**src/rtl/text_scanner.sv**
```systemverilog
// Text-mode raster scanner: generates video timing, fetches character codes from
// text RAM, feeds character_rom and re-aligns the returned dot with delayed syncs.
module text_scanner #(
  parameter int   H_ACTIVE      = 640,
  parameter int   H_FRONT       = 16,
  parameter int   H_SYNC        = 96,
  parameter int   H_BACK        = 48,
  parameter int   V_ACTIVE      = 480,
  parameter int   V_FRONT       = 10,
  parameter int   V_SYNC        = 2,
  parameter int   V_BACK        = 33,
  parameter int   COLUMNS       = 80,
  parameter int   ADDRESS_WIDTH = 13,
  parameter logic SYNC_POLARITY = 1'b0
) (
  input  logic                     clock,
  input  logic                     reset,
  output logic [ADDRESS_WIDTH-1:0] text_address,
  input  logic [6:0]               text_data,
  output logic [2:0]               x,
  output logic [2:0]               y,
  output logic [6:0]               character,
  input  logic                     dot,
  output logic                     pixel,
  output logic                     hsync,
  output logic                     vsync,
  output logic                     frame_start
);

  localparam int H_TOTAL = H_ACTIVE + H_FRONT + H_SYNC + H_BACK;
  localparam int V_TOTAL = V_ACTIVE + V_FRONT + V_SYNC + V_BACK;
  localparam int H_BITS  = $clog2(H_TOTAL + 1);
  localparam int V_BITS  = $clog2(V_TOTAL + 1);

  localparam logic [H_BITS-1:0] H_LAST   = H_BITS'(H_TOTAL - 1);
  localparam logic [H_BITS-1:0] H_VIS    = H_BITS'(H_ACTIVE);
  localparam logic [H_BITS-1:0] HS_START = H_BITS'(H_ACTIVE + H_FRONT);
  localparam logic [H_BITS-1:0] HS_END   = H_BITS'(H_ACTIVE + H_FRONT + H_SYNC);
  localparam logic [V_BITS-1:0] V_LAST   = V_BITS'(V_TOTAL - 1);
  localparam logic [V_BITS-1:0] V_VIS    = V_BITS'(V_ACTIVE);
  localparam logic [V_BITS-1:0] VS_START = V_BITS'(V_ACTIVE + V_FRONT);
  localparam logic [V_BITS-1:0] VS_END   = V_BITS'(V_ACTIVE + V_FRONT + V_SYNC);
  localparam logic [ADDRESS_WIDTH-1:0] ROW_STEP = ADDRESS_WIDTH'(COLUMNS);

  logic [H_BITS-1:0]        h_count_reg, h_count_next;
  logic [V_BITS-1:0]        v_count_reg, v_count_next;
  logic [ADDRESS_WIDTH-1:0] row_base_reg, row_base_next;
  logic [ADDRESS_WIDTH-1:0] column;
  logic                     h_wrap, v_wrap;
  logic                     active, hsync_raw, vsync_raw, frame_raw;
  logic                     hs_level, vs_level;

  logic [2:0] x_reg, y_reg;
  logic [1:0] active_pipe_reg;
  logic       pixel_reg;
  logic [2:0] hs_pipe_reg, vs_pipe_reg, fs_pipe_reg;

  always_comb begin
    h_wrap        = (h_count_reg == H_LAST);
    v_wrap        = (v_count_reg == V_LAST);
    h_count_next  = h_count_reg + 1'b1;
    v_count_next  = v_count_reg;
    row_base_next = row_base_reg;
    if (h_wrap) begin
      h_count_next = '0;
      v_count_next = v_wrap ? '0 : v_count_reg + 1'b1;
      // A frame wrap wins over the end-of-character-row advance
      if (v_wrap)
        row_base_next = '0;
      else if (v_count_reg[2:0] == 3'd7)
        row_base_next = row_base_reg + ROW_STEP;
    end
  end

  always_comb begin
    active    = (h_count_reg < H_VIS) && (v_count_reg < V_VIS);
    hsync_raw = (h_count_reg >= HS_START) && (h_count_reg < HS_END);
    vsync_raw = (v_count_reg >= VS_START) && (v_count_reg < VS_END);
    frame_raw = (h_count_reg == '0) && (v_count_reg == '0);
    hs_level  = hsync_raw ? SYNC_POLARITY : ~SYNC_POLARITY;
    vs_level  = vsync_raw ? SYNC_POLARITY : ~SYNC_POLARITY;
  end

  assign column       = ADDRESS_WIDTH'(h_count_reg[H_BITS-1:3]);
  assign text_address = active ? row_base_reg + column : '0;

  always_ff @(posedge clock) begin
    if (reset) begin
      h_count_reg     <= '0;
      v_count_reg     <= '0;
      row_base_reg    <= '0;
      x_reg           <= '0;
      y_reg           <= '0;
      active_pipe_reg <= '0;
      pixel_reg       <= 1'b0;
      hs_pipe_reg     <= {3{~SYNC_POLARITY}};
      vs_pipe_reg     <= {3{~SYNC_POLARITY}};
      fs_pipe_reg     <= '0;
    end else begin
      h_count_reg     <= h_count_next;
      v_count_reg     <= v_count_next;
      row_base_reg    <= row_base_next;
      x_reg           <= h_count_reg[2:0];
      y_reg           <= v_count_reg[2:0];
      // Two stages of active bring it level with the ROM dot
      active_pipe_reg <= {active_pipe_reg[0], active};
      pixel_reg       <= dot & active_pipe_reg[1];
      hs_pipe_reg     <= {hs_pipe_reg[1:0], hs_level};
      vs_pipe_reg     <= {vs_pipe_reg[1:0], vs_level};
      fs_pipe_reg     <= {fs_pipe_reg[1:0], frame_raw};
    end
  end

  assign x           = x_reg;
  assign y           = y_reg;
  assign character   = text_data;
  assign pixel       = pixel_reg;
  assign hsync       = hs_pipe_reg[2];
  assign vsync       = vs_pipe_reg[2];
  assign frame_start = fs_pipe_reg[2];

endmodule

```
**config.mk**
```make
export PLATFORM = asap7
export DESIGN_NAME = text_scanner
export DESIGN_NICKNAME = d
export VERILOG_FILES = /design/src/rtl/text_scanner.sv
export SDC_FILE = /design/constraint.sdc
export NUM_CORES = 1
export LEC_CHECK = 0
export BUFFER_PORTS_ARGS = -buffer_cell BUFx4_ASAP7_75t_R
export CORE_UTILIZATION = 57
export CORNER = BC
export CTS_CLUSTER_SIZE = 40
export DETAILED_ROUTE_END_ITERATION = 7
export PLACE_DENSITY_LB_ADDON = 0.1
export SLEW_MARGIN = 20
export SYNTH_ARGS = -nofsm -noshare
export SYNTH_HDL_FRONTEND = slang
export SYNTH_SLANG_ARGS = --single-unit
```
**constraint.sdc**
```tcl
# times in ps, capacitances in fF
create_clock -name clock -period 365 [get_ports clock]
set_clock_uncertainty 15 [all_clocks]
set_input_delay 109.5 -clock clock [delete_from_list [all_inputs] [get_ports clock]]
set_output_delay 109.5 -clock clock [all_outputs]
set_load 1 [all_outputs]
```
**asap7_excerpts/config.mk**
```make
# Some lines of asap7/config.mk
# A value set with ?= is a default, which the design's own settings replace.
export DONT_USE_CELLS          = *x1p*_ASAP7* *xp*_ASAP7*
export DONT_USE_CELLS          += SDF* ICG*
export IO_PLACER_H             ?= M4
export IO_PLACER_V             ?= M5
export PLACE_DENSITY ?= 0.60
export MIN_ROUTING_LAYER       ?= M2
export MIN_CLK_ROUTING_LAYER   ?= M4
export MAX_ROUTING_LAYER       ?= M7
```
**asap7_excerpts/tech.lef**
```lef
# Some lines of asap7/lef/asap7_tech_1x_201209.lef
LAYER M2
  TYPE ROUTING ;
  DIRECTION HORIZONTAL ;
  WIDTH 0.018 ;
  PITCH 0.045 0.036 ;
END M2
LAYER M3
  TYPE ROUTING ;
  DIRECTION VERTICAL ;
  PITCH 0.036 ;
  WIDTH 0.018 ;
END M3
LAYER M4
  TYPE ROUTING ;
  DIRECTION HORIZONTAL ;
  PITCH 0.048 ;
  WIDTH 0.024 ;
END M4
LAYER M5
  TYPE ROUTING ;
  DIRECTION VERTICAL ;
  PITCH 0.048 ;
  WIDTH 0.024 ;
END M5
LAYER M6
  TYPE ROUTING ;
  DIRECTION HORIZONTAL ;
  PITCH 0.064 ;
  WIDTH 0.032 ;
END M6
LAYER M7
  TYPE ROUTING ;
  DIRECTION VERTICAL ;
  PITCH 0.064 ;
  WIDTH 0.032 ;
  TYPE ROUTING ;
  DIRECTION VERTICAL ;
END M7
# Some lines of asap7/lef/asap7sc7p5t_28_R_1x_220121a.lef
SITE asap7sc7p5t
  CLASS CORE ;
  SIZE 0.054 BY 0.270 ;
END asap7sc7p5t
```
**asap7_excerpts/setRC.tcl**
```tcl
# Some lines of asap7/setRC.tcl
# kohm/um and fF/um, for estimates until the routed wires are extracted.
set_layer_rc -layer M2 -resistance 4.62311E-02 -capacitance 1.84542E-01
set_layer_rc -layer M3 -resistance 3.63251E-02 -capacitance 1.53955E-01
set_layer_rc -layer M4 -resistance 2.03083E-02 -capacitance 1.89434E-01
set_layer_rc -layer M5 -resistance 1.93005E-02 -capacitance 1.71593E-01
set_layer_rc -layer M6 -resistance 1.18619E-02 -capacitance 1.76146E-01
set_layer_rc -layer M7 -resistance 1.25311E-02 -capacitance 1.47030E-01
set_wire_rc -signal -resistance 3.23151E-02 -capacitance 1.73323E-01
set_wire_rc -clock -resistance 5.13971E-02 -capacitance 1.44549E-01
```
**asap7_excerpts/cells.lib**
```liberty
/* An excerpt, not the whole library; the values are those that the flow read. It holds, for a
   selection of cell families, the type with the most instances after synthesis of the first run.
   Some cells of the worst setup path after layout of the first run are included. Delay tables are
   given for some arcs of that path. Where several tables fit an arc's edges, the slowest sets its
   delay; tables that set no delay on this path are left out. Further tables are examples, with
   their first few index points only. All files have the units and conditions of the first.
   Everything else is left out. */
/* asap7/lib/NLDM/asap7sc7p5t_INVBUF_RVT_FF_nldm_220122.lib.gz */
library (asap7sc7p5t_INVBUF_RVT_FF_nldm_211120) {
  delay_model : table_lookup;
  capacitive_load_unit (1,ff);
  leakage_power_unit : "1pW";
  time_unit : "1ps";
  voltage_unit : "1V";
  input_threshold_pct_fall : 50;
  input_threshold_pct_rise : 50;
  nom_temperature : 0;
  nom_voltage : 0.77;
  output_threshold_pct_fall : 50;
  output_threshold_pct_rise : 50;
  slew_lower_threshold_pct_fall : 10;
  slew_lower_threshold_pct_rise : 10;
  slew_upper_threshold_pct_fall : 90;
  slew_upper_threshold_pct_rise : 90;
  operating_conditions (PVT_0P77V_0C) {
    process : 1;
    temperature : 0;
    voltage : 0.77;
  }
  cell (INVx1_ASAP7_75t_R) {
    area : 0.04374;
    leakage_power () {
      value : 32.6162;
    }
    pin (Y) {
      direction : output;
      function : "!A";
    }
    pin (A) {
      direction : input;
      capacitance : 0.683716;
      rise_capacitance : 0.683678;
      fall_capacitance : 0.683716;
    }
  }
}
/* asap7/lib/NLDM/asap7sc7p5t_SIMPLE_RVT_FF_nldm_211120.lib.gz */
library (asap7sc7p5t_SIMPLE_RVT_FF_nldm_250407) {
  lu_table_template (delay_template_7x7) {
    variable_1 : input_net_transition;
    variable_2 : total_output_net_capacitance;
  }
  cell (AND3x1_ASAP7_75t_R) {
    area : 0.08748;
    cell_leakage_power : 64.4823;
    leakage_power () {
      value : 64.4823;
    }
    pin (Y) {
      direction : output;
      function : "(A * B * C)";
    }
    pin (A) {
      direction : input;
      capacitance : 0.653322;
      rise_capacitance : 0.652422;
      fall_capacitance : 0.653322;
    }
    pin (B) {
      direction : input;
      capacitance : 0.612447;
      rise_capacitance : 0.612447;
      fall_capacitance : 0.601276;
    }
    pin (C) {
      direction : input;
      capacitance : 0.645417;
      rise_capacitance : 0.645417;
      fall_capacitance : 0.633478;
    }
  }
  cell (OR4x1_ASAP7_75t_R) {
    area : 0.10206;
    pin (Y) {
      direction : output;
      function : "(A) + (B) + (C) + (D)";
      timing () {
        related_pin : "B";
        timing_sense : positive_unate;
        timing_type : combinational;
        cell_fall (delay_template_7x7) {
          index_1 ("5, 10, 20, 40, 80, 160, 320");
          index_2 ("0.72, 1.44, 2.88, 5.76, 11.52, 23.04, 46.08");
          values ( \
            "23.7375, 26.6206, 31.3224, 39.2383, 53.3601, 80.29, 133.599", \
            "24.6858, 27.5613, 32.2623, 40.1823, 54.3012, 81.2437, 134.549", \
            "26.8262, 29.6945, 34.3977, 42.3257, 56.4516, 83.3903, 136.705", \
            "30.6761, 33.656, 38.4304, 46.4657, 60.6175, 87.5741, 140.866", \
            "36.7553, 39.7957, 44.6894, 52.8877, 67.3359, 94.4555, 147.783", \
            "47.0093, 50.2154, 55.2873, 63.6032, 78.1147, 105.36, 159.013", \
            "63.9752, 67.4709, 72.9623, 81.5975, 96.3486, 123.581, 177.147" \
          );
        }
      }
    }
    pin (A) {
      direction : input;
      capacitance : 0.65693;
      rise_capacitance : 0.65693;
      fall_capacitance : 0.65538;
    }
    pin (B) {
      direction : input;
      capacitance : 0.613645;
      rise_capacitance : 0.602144;
      fall_capacitance : 0.613645;
    }
    pin (C) {
      direction : input;
      capacitance : 0.612334;
      rise_capacitance : 0.599666;
      fall_capacitance : 0.612334;
    }
    pin (D) {
      direction : input;
      capacitance : 0.630443;
      rise_capacitance : 0.61667;
      fall_capacitance : 0.630443;
    }
  }
  cell (XNOR2x2_ASAP7_75t_R) {
    area : 0.16038;
    pin (Y) {
      direction : output;
      function : "(A * B) + (!A * !B)";
      timing () {
        related_pin : "A";
        timing_sense : negative_unate;
        timing_type : combinational;
        when : "!B";
        cell_fall (delay_template_7x7) {
          index_1 ("5, 10, 20, 40, 80, 160, 320");
          index_2 ("1.44, 2.88, 5.76, 11.52, 23.04, 46.08, 92.16");
          values ( \
            "24.3923, 26.9705, 31.2209, 38.5951, 52.3085, 79.1739, 132.686", \
            "25.8455, 28.4222, 32.6686, 40.0431, 53.757, 80.6334, 134.165", \
            "28.2334, 30.7988, 35.0457, 42.4132, 56.1296, 83.0013, 136.508", \
            "31.4746, 34.0404, 38.2794, 45.6578, 59.3704, 86.2208, 139.728", \
            "35.9253, 38.4857, 42.7374, 50.1081, 63.826, 90.6592, 144.152", \
            "41.8263, 44.3964, 48.6466, 56.0365, 69.7574, 96.5921, 150.071", \
            "49.7777, 52.2602, 56.5202, 63.9578, 77.6851, 104.574, 158.075" \
          );
        }
      }
    }
    pin (A) {
      direction : input;
      capacitance : 1.08224;
      rise_capacitance : 1.07583;
      fall_capacitance : 1.08224;
    }
    pin (B) {
      direction : input;
      capacitance : 1.01434;
      rise_capacitance : 1.01434;
      fall_capacitance : 0.918217;
    }
  }
}
/* asap7/lib/NLDM/asap7sc7p5t_SEQ_RVT_FF_nldm_220123.lib */
library (asap7sc7p5t_SEQ_RVT_FF_nldm_220123) {
  lu_table_template (delay_template_7x7) {
    variable_1 : input_net_transition;
    variable_2 : total_output_net_capacitance;
  }
  power_lut_template (passive_power_template_7x1) {
    variable_1 : input_transition_time;
  }
  cell (DFFHQNx1_ASAP7_75t_R) {
    area : 0.2916;
    leakage_power () {
      value : 150.698;
    }
    pin (QN) {
      direction : output;
      function : "IQN";
      timing () {
        related_pin : "CLK";
        timing_sense : non_unate;
        timing_type : rising_edge;
        cell_rise (delay_template_7x7) {
          index_1 ("5, 10, 20, 40, 80, 160, 320");
          index_2 ("0.72, 1.44, 2.88, 5.76, 11.52, 23.04, 46.08");
          values ( \
            "33.7549, 37.0862, 42.5329, 51.6495, 67.6078, 98.0141, 158.312", \
            "35.3278, 38.6193, 44.0722, 53.2093, 69.1807, 99.5755, 159.863", \
            "37.8917, 41.225, 46.6707, 55.7888, 71.7458, 102.15, 162.447", \
            "41.5975, 44.9369, 50.3807, 59.4977, 75.4545, 105.863, 166.15", \
            "46.4214, 49.7606, 55.2055, 64.3239, 80.2705, 110.691, 170.977", \
            "52.6827, 56.0193, 61.4665, 70.5944, 86.5556, 116.977, 177.287", \
            "60.1412, 63.481, 68.9239, 78.0464, 94.0076, 124.42, 184.711" \
          );
        }
      }
    }
    pin (CLK) {
      direction : input;
      capacitance : 0.52201;
      rise_capacitance : 0.517449;
      fall_capacitance : 0.52201;
      internal_power () {
        when : "(!D * !QN)";
        fall_power (passive_power_template_7x1) {
          index_1 ("5, 10, 20");
          values ( \
            "0.729938, 0.724046, 0.718802" \
          );
        }
      }
    }
    pin (D) {
      direction : input;
      capacitance : 0.62135;
      rise_capacitance : 0.62135;
      fall_capacitance : 0.619256;
    }
    ff (IQN,IQNN) {
      clocked_on : "CLK";
      next_state : "!D";
    }
  }
}
```
## Cells and area after synthesis of the first run, for the excerpt's cell types

Instances and area:

| cell type | count | total area (um^2) |
|---|---|---|
| DFFHQNx1 | 47 | 13.705 |
| AND3x1 | 23 | 2.012 |
| INVx1 | 23 | 1.006 |
| OR4x1 | 9 | 0.919 |
| XNOR2x2 | 3 | 0.481 |
| types not in the excerpt (26) | 147 | 14.930 |
| total | 252 | 33.053 |

## Slew, load and delay along the final worst setup path of the first run

Extracted parasitics: loads include the wires, and delays are computed at the effective capacitance, not at the whole load.

- Kind: reg2out
- Clock arrival at the launching flip-flop: 41.3 ps

Arc by arc:

| cell type | pins | edges | wire delay to the input (ps) | input transition (ps) | fanout | load (fF) | arc delay (ps) |
|---|---|---|---|---|---|---|---|
| DFFHQNx1 | CLK to QN | rise to rise | 0.0 | 32.5 | 3 | 2.80 | 48.6 |
| XNOR2x2 | A to Y | rise to fall | 0.3 | 25.7 | 3 | 2.37 | 30.7 |
| OA211x2 | A2 to Y | fall to fall | 0.1 | 11.2 | 4 | 3.19 | 27.0 |
| OR4x1 | B to Y | fall to fall | 0.5 | 15.9 | 4 | 3.71 | 35.6 |
| OR3x1 | C to Y | fall to fall | 0.4 | 26.2 | 1 | 0.67 | 22.9 |
| AND3x1 | B to Y | fall to fall | 0.1 | 8.9 | 1 | 0.62 | 11.9 |
| BUFx4 | A to Y | fall to fall | 0.0 | 6.1 | 1 | 1.12 | 17.7 |

- Arrival: 237.3 ps
- Required time: 240.5 ps
- Path slack: 3.2 ps

==> results of run 1 <==
[path summary, 6_finish.rpt]
| kind | from | endpoint | slack [ps] | depth (start not counted) |
|---|---|---|---|---|
| hold / removal | hs_pipe_reg[0]$_SDFF_PP1_ | hs_pipe_reg[1]$_SDFF_PP1_ | 14 | 1 |
| setup / recovery | row_base_reg[5]$_SDFFE_PP0P_ | text_address[12] | 3 | 6 |
| hold reg to reg | hs_pipe_reg[0]$_SDFF_PP1_ | hs_pipe_reg[1]$_SDFF_PP1_ | 14 | 1 |
| setup reg to reg | h_count_reg[0]$_SDFF_PP0_ | v_count_reg[8]$_SDFFE_PP0P_ | 93 | 5 |
[layout make-up]
class / count / share of cell area
clock buffer: 6 / 0.01617
clock inverter: 2 / 0.004734
inverter: 24 / 0.02880
multi-input combinational: 158 / 0.4454
sequential: 47 / 0.3720
tap: 54 / 0.04260
timing repair buffer: 34 / 0.09034
[worst max-delay path: stages, from the launching register on]
cell	delay [ps]
DFFHQNx1	49
XNOR2x2	31
OA211x2	27
OR4x1	36
OR3x1	23
AND3x1	12
BUFx4	18
[through the flow]
step / setup TNS, ps / cells / utilization
2_1_floorplan: 0 / 252 / -
3_3_place_gp: 0 / 310 / 0.6444
3_5_place_dp: 0 / 310 / 0.6444
4_1_cts: 0 / 320 / 0.6624
5_1_grt: -5.597 / 325 / 0.6706
6_report: 0 / 325 / 0.6706
[cell usage in the layout, fill, tap and decap left out, types with 5 or more instances in the layout]
cell      count
NOR2x1       14
OR2x2         9
AND4x1        5
AND2x2       16
XOR2x2       10
BUFx3         9
OAI21x1      14
NAND2x1      13
DFFHQNx1     44
AND3x1       22
OR4x1         9
BUFx2         5
INVx1        23
OA211x2       6
OR3x1        13
BUFx4        25
[per-layer routing]
layer / track usage / wire length (microns) / up-vias
M1: - / - / 871
M2: 0.1555 / 201 / 1100
M3: 0.1306 / 220 / 92
M4: 0.02920 / 47 / 30
M5: 0.02287 / 17 / 2
M6: 0.0007342 / 0 / 0
M7: 0 / 0 / -
[what timing repair did]
item / CTS / global route
endpoints found under the setup margin: 4 / 4
resized for setup: 3 / 1
setup buffers: 2 / 5
pin swaps: 0 / 3
hold buffers: 0 / 0
hold endpoints to repair: 0 / 0
[synth_stat cells, types with 2 or more instances]
cell	n	area, sq um
DFFHQNx1	47	13.71
OR3x1	13	1.137
NOR2x1	14	1.225
OA211x2	6	0.6998
NAND3x1	2	0.3208
AND3x1	23	2.012
AND5x1	2	0.2333
OR4x1	9	0.9185
OAI21x1	14	1.633
INVx1	23	1.006
OR5x1	2	0.2333
AO21x1	4	0.3499
OA21x2	4	0.4082
AND4x1	5	0.5103
XNOR2x2	3	0.4811
BUFx2	20	1.458
OR2x2	9	0.7873
XOR2x2	10	1.604
BUFx6f	2	0.2916
AND2x2	16	1.400
AOI21x1	2	0.2333
NAND2x1	13	1.137
[logic make-up after synthesis]
group | count (synthesis) | synth area share
AO/OA/AOI/OAI | 34 | 0.1209
AND/OR/NAND/NOR | 111 | 0.3136
buffers and inverters | 47 | 0.08778
XOR/XNOR | 13 | 0.06308
flip-flops | 47 | 0.4146
[where the power goes]
part | switching, mW | internal, mW
registers | 0.00286 | 0.196
clock network | 0.0668 | 0.0416
logic | 0.00617 | 0.00674
total | 0.0758 | 0.245
==> impl_metrics.tcl, run 1 <==
set metrics [dict create \
    synth_nets 262 \
    io_pins 40 \
    place_congestion 0.5166 \
    cts-root-buf "BUFx2" \
    drtAntennaViolNets 0 \
    clk_pin_slew_worst_paths_ps 33 \
    routed_wirelength_microns 486 \
    synth.avg_cell_area_sq_um 0.1312 \
    dieHeight_microns 9.614 \
    numCtsBuffers 5 \
    design_area_sq_um 36.96 \
    io_buffer_count 25 \
    cp_max_fo 4 \
    synthCells 252 \
    grt_overflow_total 0 \
    regArea_sq_um 13.75 \
    place_hpwl_microns 346.1 \
    cts_tree "built" \
    ir_drop_v 0.002015 \
    cp-start-kind "flip-flop" \
    avgRoutedWirePerCell_microns 1.495 \
    finalWorstSetupSlack_ps 3.196 \
    setup_viol 0 \
    maxCapViolCount 0 \
    async_flop_share 0 \
    die_x_microns 9.614 \
    nets 280 \
    synth_ff_type "DFFHQNx1" \
    track_usage 0.06916 \
    drt-initial-drc-count 46 \
    num_vias 2095 \
    yosysSeqAreaShare 0.4146 \
    grt_pass1_vias 1900 \
    drt_pass1_iterations 4 \
    clock_latency_ps 42 \
    powerDensity_nw_per_um2 8677 \
    core_area_sq_um 55.11 \
    drc 0 \
    ys_ff_latch 47 \
    arrival_ps 237 \
    syn2layout_area_growth_pct 11.82 \
    cp_data_required_time_ps 241 \
    p_total_uw 320.7 \
    antenna_cells 0 \
    die_area_sq_um 92.43 \
    min_period_over_period 0.9912 \
    clock_path_buffers 2 \
    placementRows 27 \
    multi_input_area_sq_um 16.46 \
    holdWs_ps 14.32 \
    hp-class "reg -> reg" \
    grt_pass1_wl_microns 807 \
    fmax_ghz 2.764 \
    grt_max_degree 19 \
    synth_warnings 1 \
    pre_cts_ws_ps 38.64 \
    status "complete, no violations" \
    h-tree-depth 2 \
    cts_sinks 47 \
    crit_path_end_kind "primary output" \
    slew_violations 0 \
    max_slew_margin 0.8289 \
    synth_area_sq_um 33.05 \
    ys_types 31 \
    setup.worst_path.class "reg -> out" \
    layout-drive-gt1-share 0.3616 \
    start_util 0.5997 \
    nFillCells 302 \
    hold_viol 0 \
    p_leak_nw 24.51 \
    worst_pin_slew_ps 54.75 \
    viasPerCell 6.446 \
    place_area_sq_um 35.52 \
    period_needed_ps 361.8 \
    rsz0062_at_grt "yes" \
]
Note: power is estimated with default switching activity, not from simulation.
==> run 2: changes to the inputs <==
--- a/config.mk
+++ b/config.mk
@@ -5,8 +5,9 @@
 export SDC_FILE = /design/constraint.sdc
 export NUM_CORES = 1
 export LEC_CHECK = 0
+export ABC_AREA = 1
 export BUFFER_PORTS_ARGS = -buffer_cell BUFx4_ASAP7_75t_R
-export CORE_UTILIZATION = 57
+export CORE_UTILIZATION = 58
 export CORNER = BC
 export CTS_CLUSTER_SIZE = 40
 export DETAILED_ROUTE_END_ITERATION = 7
==> impl_metrics.tcl, run 2 <==
set metrics [dict create \
    ir_drop_v 0.002079 \
    antenna_cells 0 \
    design_area_sq_um 45.34 \
    fin_tns_setup_ps 0 \
    slew_violations 0 \
    numCtsBuffers 5 \
    cts_tree "built" \
    worst_pin_slew_ps 91.38 \
    start_util 0.6065 \
    cts_hold_buf 0 \
    syn2layout_area_growth_pct 10.28 \
    synth_top_cell_by_area "DFFHQNx1" \
    synthTopCellsByArea "DFFHQNx1 33%, NOR2x1 9.8%, NAND2x1 9.6%" \
    h-tree-depth 2 \
    post-place-cells 405 \
    synth_top_cells_by_count "47 x DFFHQNx1, 46 x NOR2x1, 45 x INVx1, 45 x NAND2x1, 25 x AOI21x1" \
    synth_ff_type "DFFHQNx1" \
    synth_area_sq_um 41.12 \
    p_leak_nw 29.52 \
    max_slew_margin 0.7144 \
    p_total_uw 343.7 \
    regArea_sq_um 13.78 \
    setup_viol 0 \
    drtAntennaViolNets 0 \
    avgRoutedWirePerCell_microns 1.547 \
    die_x_microns 10.42 \
    cp_max_fo 11 \
    synth.avg_cell_area_sq_um 0.1220 \
    crit_path_end_kind "primary output" \
    ys_ff_latch 47 \
    yosysSeqAreaShare 0.3333 \
    track_usage 0.07583 \
    core_area_sq_um 67.80 \
    min_period_over_period 0.9718 \
    dieHeight_microns 10.42 \
    grt_pass1_vias 2395 \
    die_area_sq_um 108.6 \
    grt_pass1_wl_mm 1.097 \
    fmax_ghz 2.819 \
    status "complete, no violations" \
    synth_warnings 1 \
    powerDensity_nw_per_um2 7579 \
    final_core_utilization 0.6688 \
    viasPerCell 6.341 \
    cp_data_required_time_ps 241 \
    place_congestion 0.5361 \
    period_needed_ps 354.7 \
    rsz0062_at_grt "no" \
    clock_latency_ps 44 \
    layout-drive-gt1-share 0.2577 \
    clock_path_buffers 2 \
    multi_input_area_sq_um 23.63 \
    drt_pass1_iterations 2 \
    async_flop_share 0 \
    instances_no_fill 417 \
    hold_viol 0 \
    routed_wirelength_microns 645 \
    ys_types 29 \
    io_pins 40 \
    arrival_ps 230 \
    clk_pin_slew_worst_paths_ps 37 \
    synth_nets 347 \
    cts_sinks 47 \
    nFillCells 356 \
    final_cell_mix "45 x NOR2x1, 45 x NAND2x1, 43 x INVx1" \
    io_buffer_count 25 \
    drc 0 \
    place_hpwl_microns 482.9 \
    synthCells 337 \
    drt-initial-drc-count 18 \
    grt_overflow_total 0 \
    placementRows 30 \
    cts-root-buf "BUFx2" \
    place_area_sq_um 43.78 \
    yosysTopAreaCellShare 0.3333 \
    num_vias 2644 \
    setup.worst_path.class "reg -> out" \
    hp-class "reg -> reg" \
    synth.most_common_cell "DFFHQNx1" \
    maxCapViolCount 0 \
    cp-start-kind "flip-flop" \
    grt_max_degree 28 \
    nets 366 \
]
==> run 2: cell types whose count changed after synthesis, sizes merged, moves of 4 or more <==
cell   delta
OR2       -8
OA211     -6
INV      +22
NAND2    +35
OR3      -12
OR4       -4
NOR2     +37
NOR3      +5
AOI21    +23
BUF       -4
AO21      +8
AND3      -8
==> run 2: area by class of cell <==
class | count | area share
clock buffers | 7 | 0.01929
clock inverters | 1 | 0.002572
inverters | 46 | 0.04534
multi-input cells | 225 | 0.5212
flip-flops and latches | 47 | 0.3039
well taps | 60 | 0.03859
repair buffers | 31 | 0.06913
==> run 2: final timing paths <==
kind / from / endpoint / slack [ps] / cells past startpoint
max: h_count_reg[8]$_SDFF_PP0_ / text_address[11] / 10 / 9
min: hs_pipe_reg[0]$_SDFF_PP1_ / hs_pipe_reg[1]$_SDFF_PP1_ / 17 / 1
max reg2reg: h_count_reg[7]$_SDFF_PP0_ / v_count_reg[2]$_SDFFE_PP0P_ / 112 / 9
min reg2reg: hs_pipe_reg[0]$_SDFF_PP1_ / hs_pipe_reg[1]$_SDFF_PP1_ / 17 / 1
==> run 2: metal layers <==
metal	routed length, microns	up-vias	track usage
M7	0	-	0
M6	0	0	0
M5	17	0	0.01998
M4	49	34	0.02291
M3	305	97	0.1466
M2	272	1421	0.1798
M1	-	1092	-
==> run 2: worst max-delay path, cell delays in order (launching register included) <==
cell and delay, ps:
DFFHQNx2 54, BUFx6f 19, NOR2x2 10, NOR2x1 10, NAND2x1 16, NOR2x2 20
INVx2 16, AO21x1 15, NOR2x1 7, BUFx4 18
==> run 2: where the power goes <==
| part | leakage, nW | internal (mW) | switching (mW) |
|---|---|---|---|
| combinational | 21.0 | 0.00584 | 0.00787 |
| clock | 0.815 | 0.0617 | 0.0694 |
| sequential | 7.69 | 0.196 | 0.00288 |
| total | 29.5 | 0.263 | 0.0802 |
==> run 2: timing repair <==
action                                 4_1_cts  5_1_grt
endpoints found under the hold margin        0        0
setup endpoints to repair                    4        3
cloned                                       0        0
gates resized for setup                      6        2
setup buffers                                0        4
==> run 2: kinds of logic (layout without fill, tap and decap cells) <==
kind of cell / Yosys count / count (layout) / share of synthesized area
flops: 47 / 47 / 0.3333
compound gates: 60 / 60 / 0.1613
fa+ha+maj: 2 / 2 / 0.006383
simple gates: 149 / 149 / 0.3511
xor+xnor: 14 / 14 / 0.05461
buf+inv: 65 / 85 / 0.09326
==> run 2: per-stage QoR <==
| stage | hold WS (ps) | worst slack (ps) |
|---|---|---|
| CTS | 17.24 | 0.3357 |
| global placement | 15.68 | 42.03 |
| detailed placement | 15.75 | 39.10 |
| global route | 18.06 | 0.2616 |
| floorplan | 15.38 | 79.86 |
| finish | 16.52 | 10.30 |
==> run 3: changes to the inputs <==
--- a/config.mk
+++ b/config.mk
@@ -5,9 +5,8 @@
 export SDC_FILE = /design/constraint.sdc
 export NUM_CORES = 1
 export LEC_CHECK = 0
-export ABC_AREA = 1
 export BUFFER_PORTS_ARGS = -buffer_cell BUFx4_ASAP7_75t_R
-export CORE_UTILIZATION = 58
+export CORE_UTILIZATION = 57
 export CORNER = BC
 export CTS_CLUSTER_SIZE = 40
 export DETAILED_ROUTE_END_ITERATION = 7
==> constraint.sdc (replaced) <==
# times in ps, capacitances in fF
create_clock -name clock -period 365 [get_ports clock]
set_clock_uncertainty 15 [all_clocks]
set_input_delay 36.5 -clock clock [delete_from_list [all_inputs] [get_ports clock]]
set_output_delay 36.5 -clock clock [all_outputs]
set_load 1 [all_outputs]
==> impl_metrics.tcl, run 3 (synthesis gave the netlist of run 1 again) <==
set metrics [dict create \
    design_area_sq_um 36.52 \
    hp-class "in -> reg" \
    grt_pass1_wl_microns 841 \
    drt-initial-drc-count 58 \
    clock_path_buffers 2 \
    die_area_sq_um 92.43 \
    clock_latency_ps 42 \
    arrival_ps 255 \
    drt_pass1_iterations 4 \
    post-place-cells 308 \
    ir_drop_v 0.002792 \
    grt_overflow_total 0 \
    grt_pass1_vias 1902 \
    h-tree-depth 2 \
    worstHoldStart "dot" \
    r2r_setup_slack_ps 97 \
    startpoint "h_count_reg[8]$_SDFF_PP0_" \
    place_area_sq_um 35.34 \
    postCtsSetupBuffers 0 \
    drc 0 \
    start_util 0.5997 \
    numCtsBuffers 5 \
    slew_violations 0 \
    worst_pin_slew_ps 141.3 \
    instances_no_fill 318 \
    dieHeight_microns 9.614 \
    final_cell_mix "47 x DFFHQNx1, 25 x BUFx4, 23 x INVx1, 23 x AND3x1, 16 x AND2x2" \
    syn2layout_area_growth_pct 10.50 \
    num_vias 2034 \
    avgRoutedWirePerCell_microns 1.575 \
    min_period_over_period 0.8400 \
    cts_hold_buf 2 \
    rsz0062_at_grt "no" \
    io_pins 40 \
    p_leak_nw 23.37 \
    nets 273 \
    routed_wirelength_microns 501 \
    max_slew_margin 0.5584 \
    crit_path_end_kind "primary output" \
    layout_commonest_cell "DFFHQNx1" \
    setup.worst_path.class "reg -> out" \
    cts-root-buf "BUFx2" \
    cp_max_fo 7 \
    place_hpwl_microns 358.1 \
    layout-drive-gt1-share 0.3295 \
    maxCapViolCount 0 \
    placementRows 27 \
    die_x_microns 9.614 \
    core_area_sq_um 55.11 \
    clk_pin_slew_worst_paths_ps 33 \
    cts_tree "built" \
    io_buffer_count 25 \
    grt_max_degree 27 \
    cts_resized 0 \
    worstReg2RegStart "h_count_reg[0]$_SDFF_PP0_" \
    setup_viol 0 \
    cp_data_required_time_ps 314 \
    viasPerCell 6.396 \
    cts_sinks 47 \
    cp-start-kind "flip-flop" \
    status "complete, no violations" \
    place_congestion 0.5070 \
    fmax_ghz 3.262 \
    hold_viol 0 \
    antenna_cells 0 \
    fin_tns_setup_ps 0 \
    drtAntennaViolNets 0 \
    track_usage 0.07250 \
    nFillCells 293 \
    period_needed_ps 306.6 \
    powerDensity_nw_per_um2 9439 \
]
## run 3: cell count changes in the layout (fill, tap and decap cells not counted), moves of 12 or more
cell / change
NOR2x1: -31
NAND2x1: -32
OR3x1: +12
AOI21x1: -23
INVx1: -20
## run 3: critical path: stages, from the launching register on
cell and delay, ps:
DFFHQNx1 59, XNOR2x2 34, OA211x2 27, OR4x1 38, OR3x1 24, AND3x1 12
BUFx4 18
## run 3: layout make-up
| class | count | area (sq um) | area share |
|---|---|---|---|
| Multi-Input combinational cell | 158 | 16.45 | 0.4503 |
| Sequential cell | 47 | 13.71 | 0.3752 |
| Timing Repair Buffer | 27 | 2.697 | 0.07385 |
| Tap cell | 54 | 1.575 | 0.04311 |
| Inverter | 24 | 1.064 | 0.02914 |
| Clock buffer | 8 | 1.035 | 0.02834 |
## run 3: path summary, 6_finish.rpt
| kind | end | depth (start not counted) |
|---|---|---|
| setup / recovery | text_address[12] | 6 |
| hold / removal | pixel$_SDFF_PP0_ | 3 |
| setup reg to reg | v_count_reg[8]$_SDFFE_PP0P_ | 5 |
| hold reg to reg | vs_pipe_reg[1]$_SDFF_PP1_ | 1 |
## run 3: power by group
part | switching [mW] | total (mW) | internal [mW]
registers | 0.00277 | 0.199 | 0.196
clock network | 0.0639 | 0.132 | 0.0683
logic | 0.00640 | 0.0133 | 0.00693
## run 3: layer usage
layer | routed length (microns) | GRT usage | vias to the layer above
M1 | - | - | 857
M2 | 201 | 0.1646 | 1066
M3 | 241 | 0.1379 | 77
M4 | 41 | 0.02464 | 32
M5 | 16 | 0.02668 | 2
M6 | 0 | 0.0007342 | 0
M7 | 0 | 0 | -
## run 3: through the flow
stage,power [mW],hold slack (ps),setup WS [ps],utilization
final,0.3447,4.706,58.40,0.6627
after global routing,0.3532,1.888,49.12,0.6627
after CTS,0.3464,4.408,58.49,0.6627
after detailed placement,0.2198,15.63,98.98,0.6413
after floorplan,0.2193,15.38,123.5,-
after global placement,0.2197,15.55,101.9,0.6413
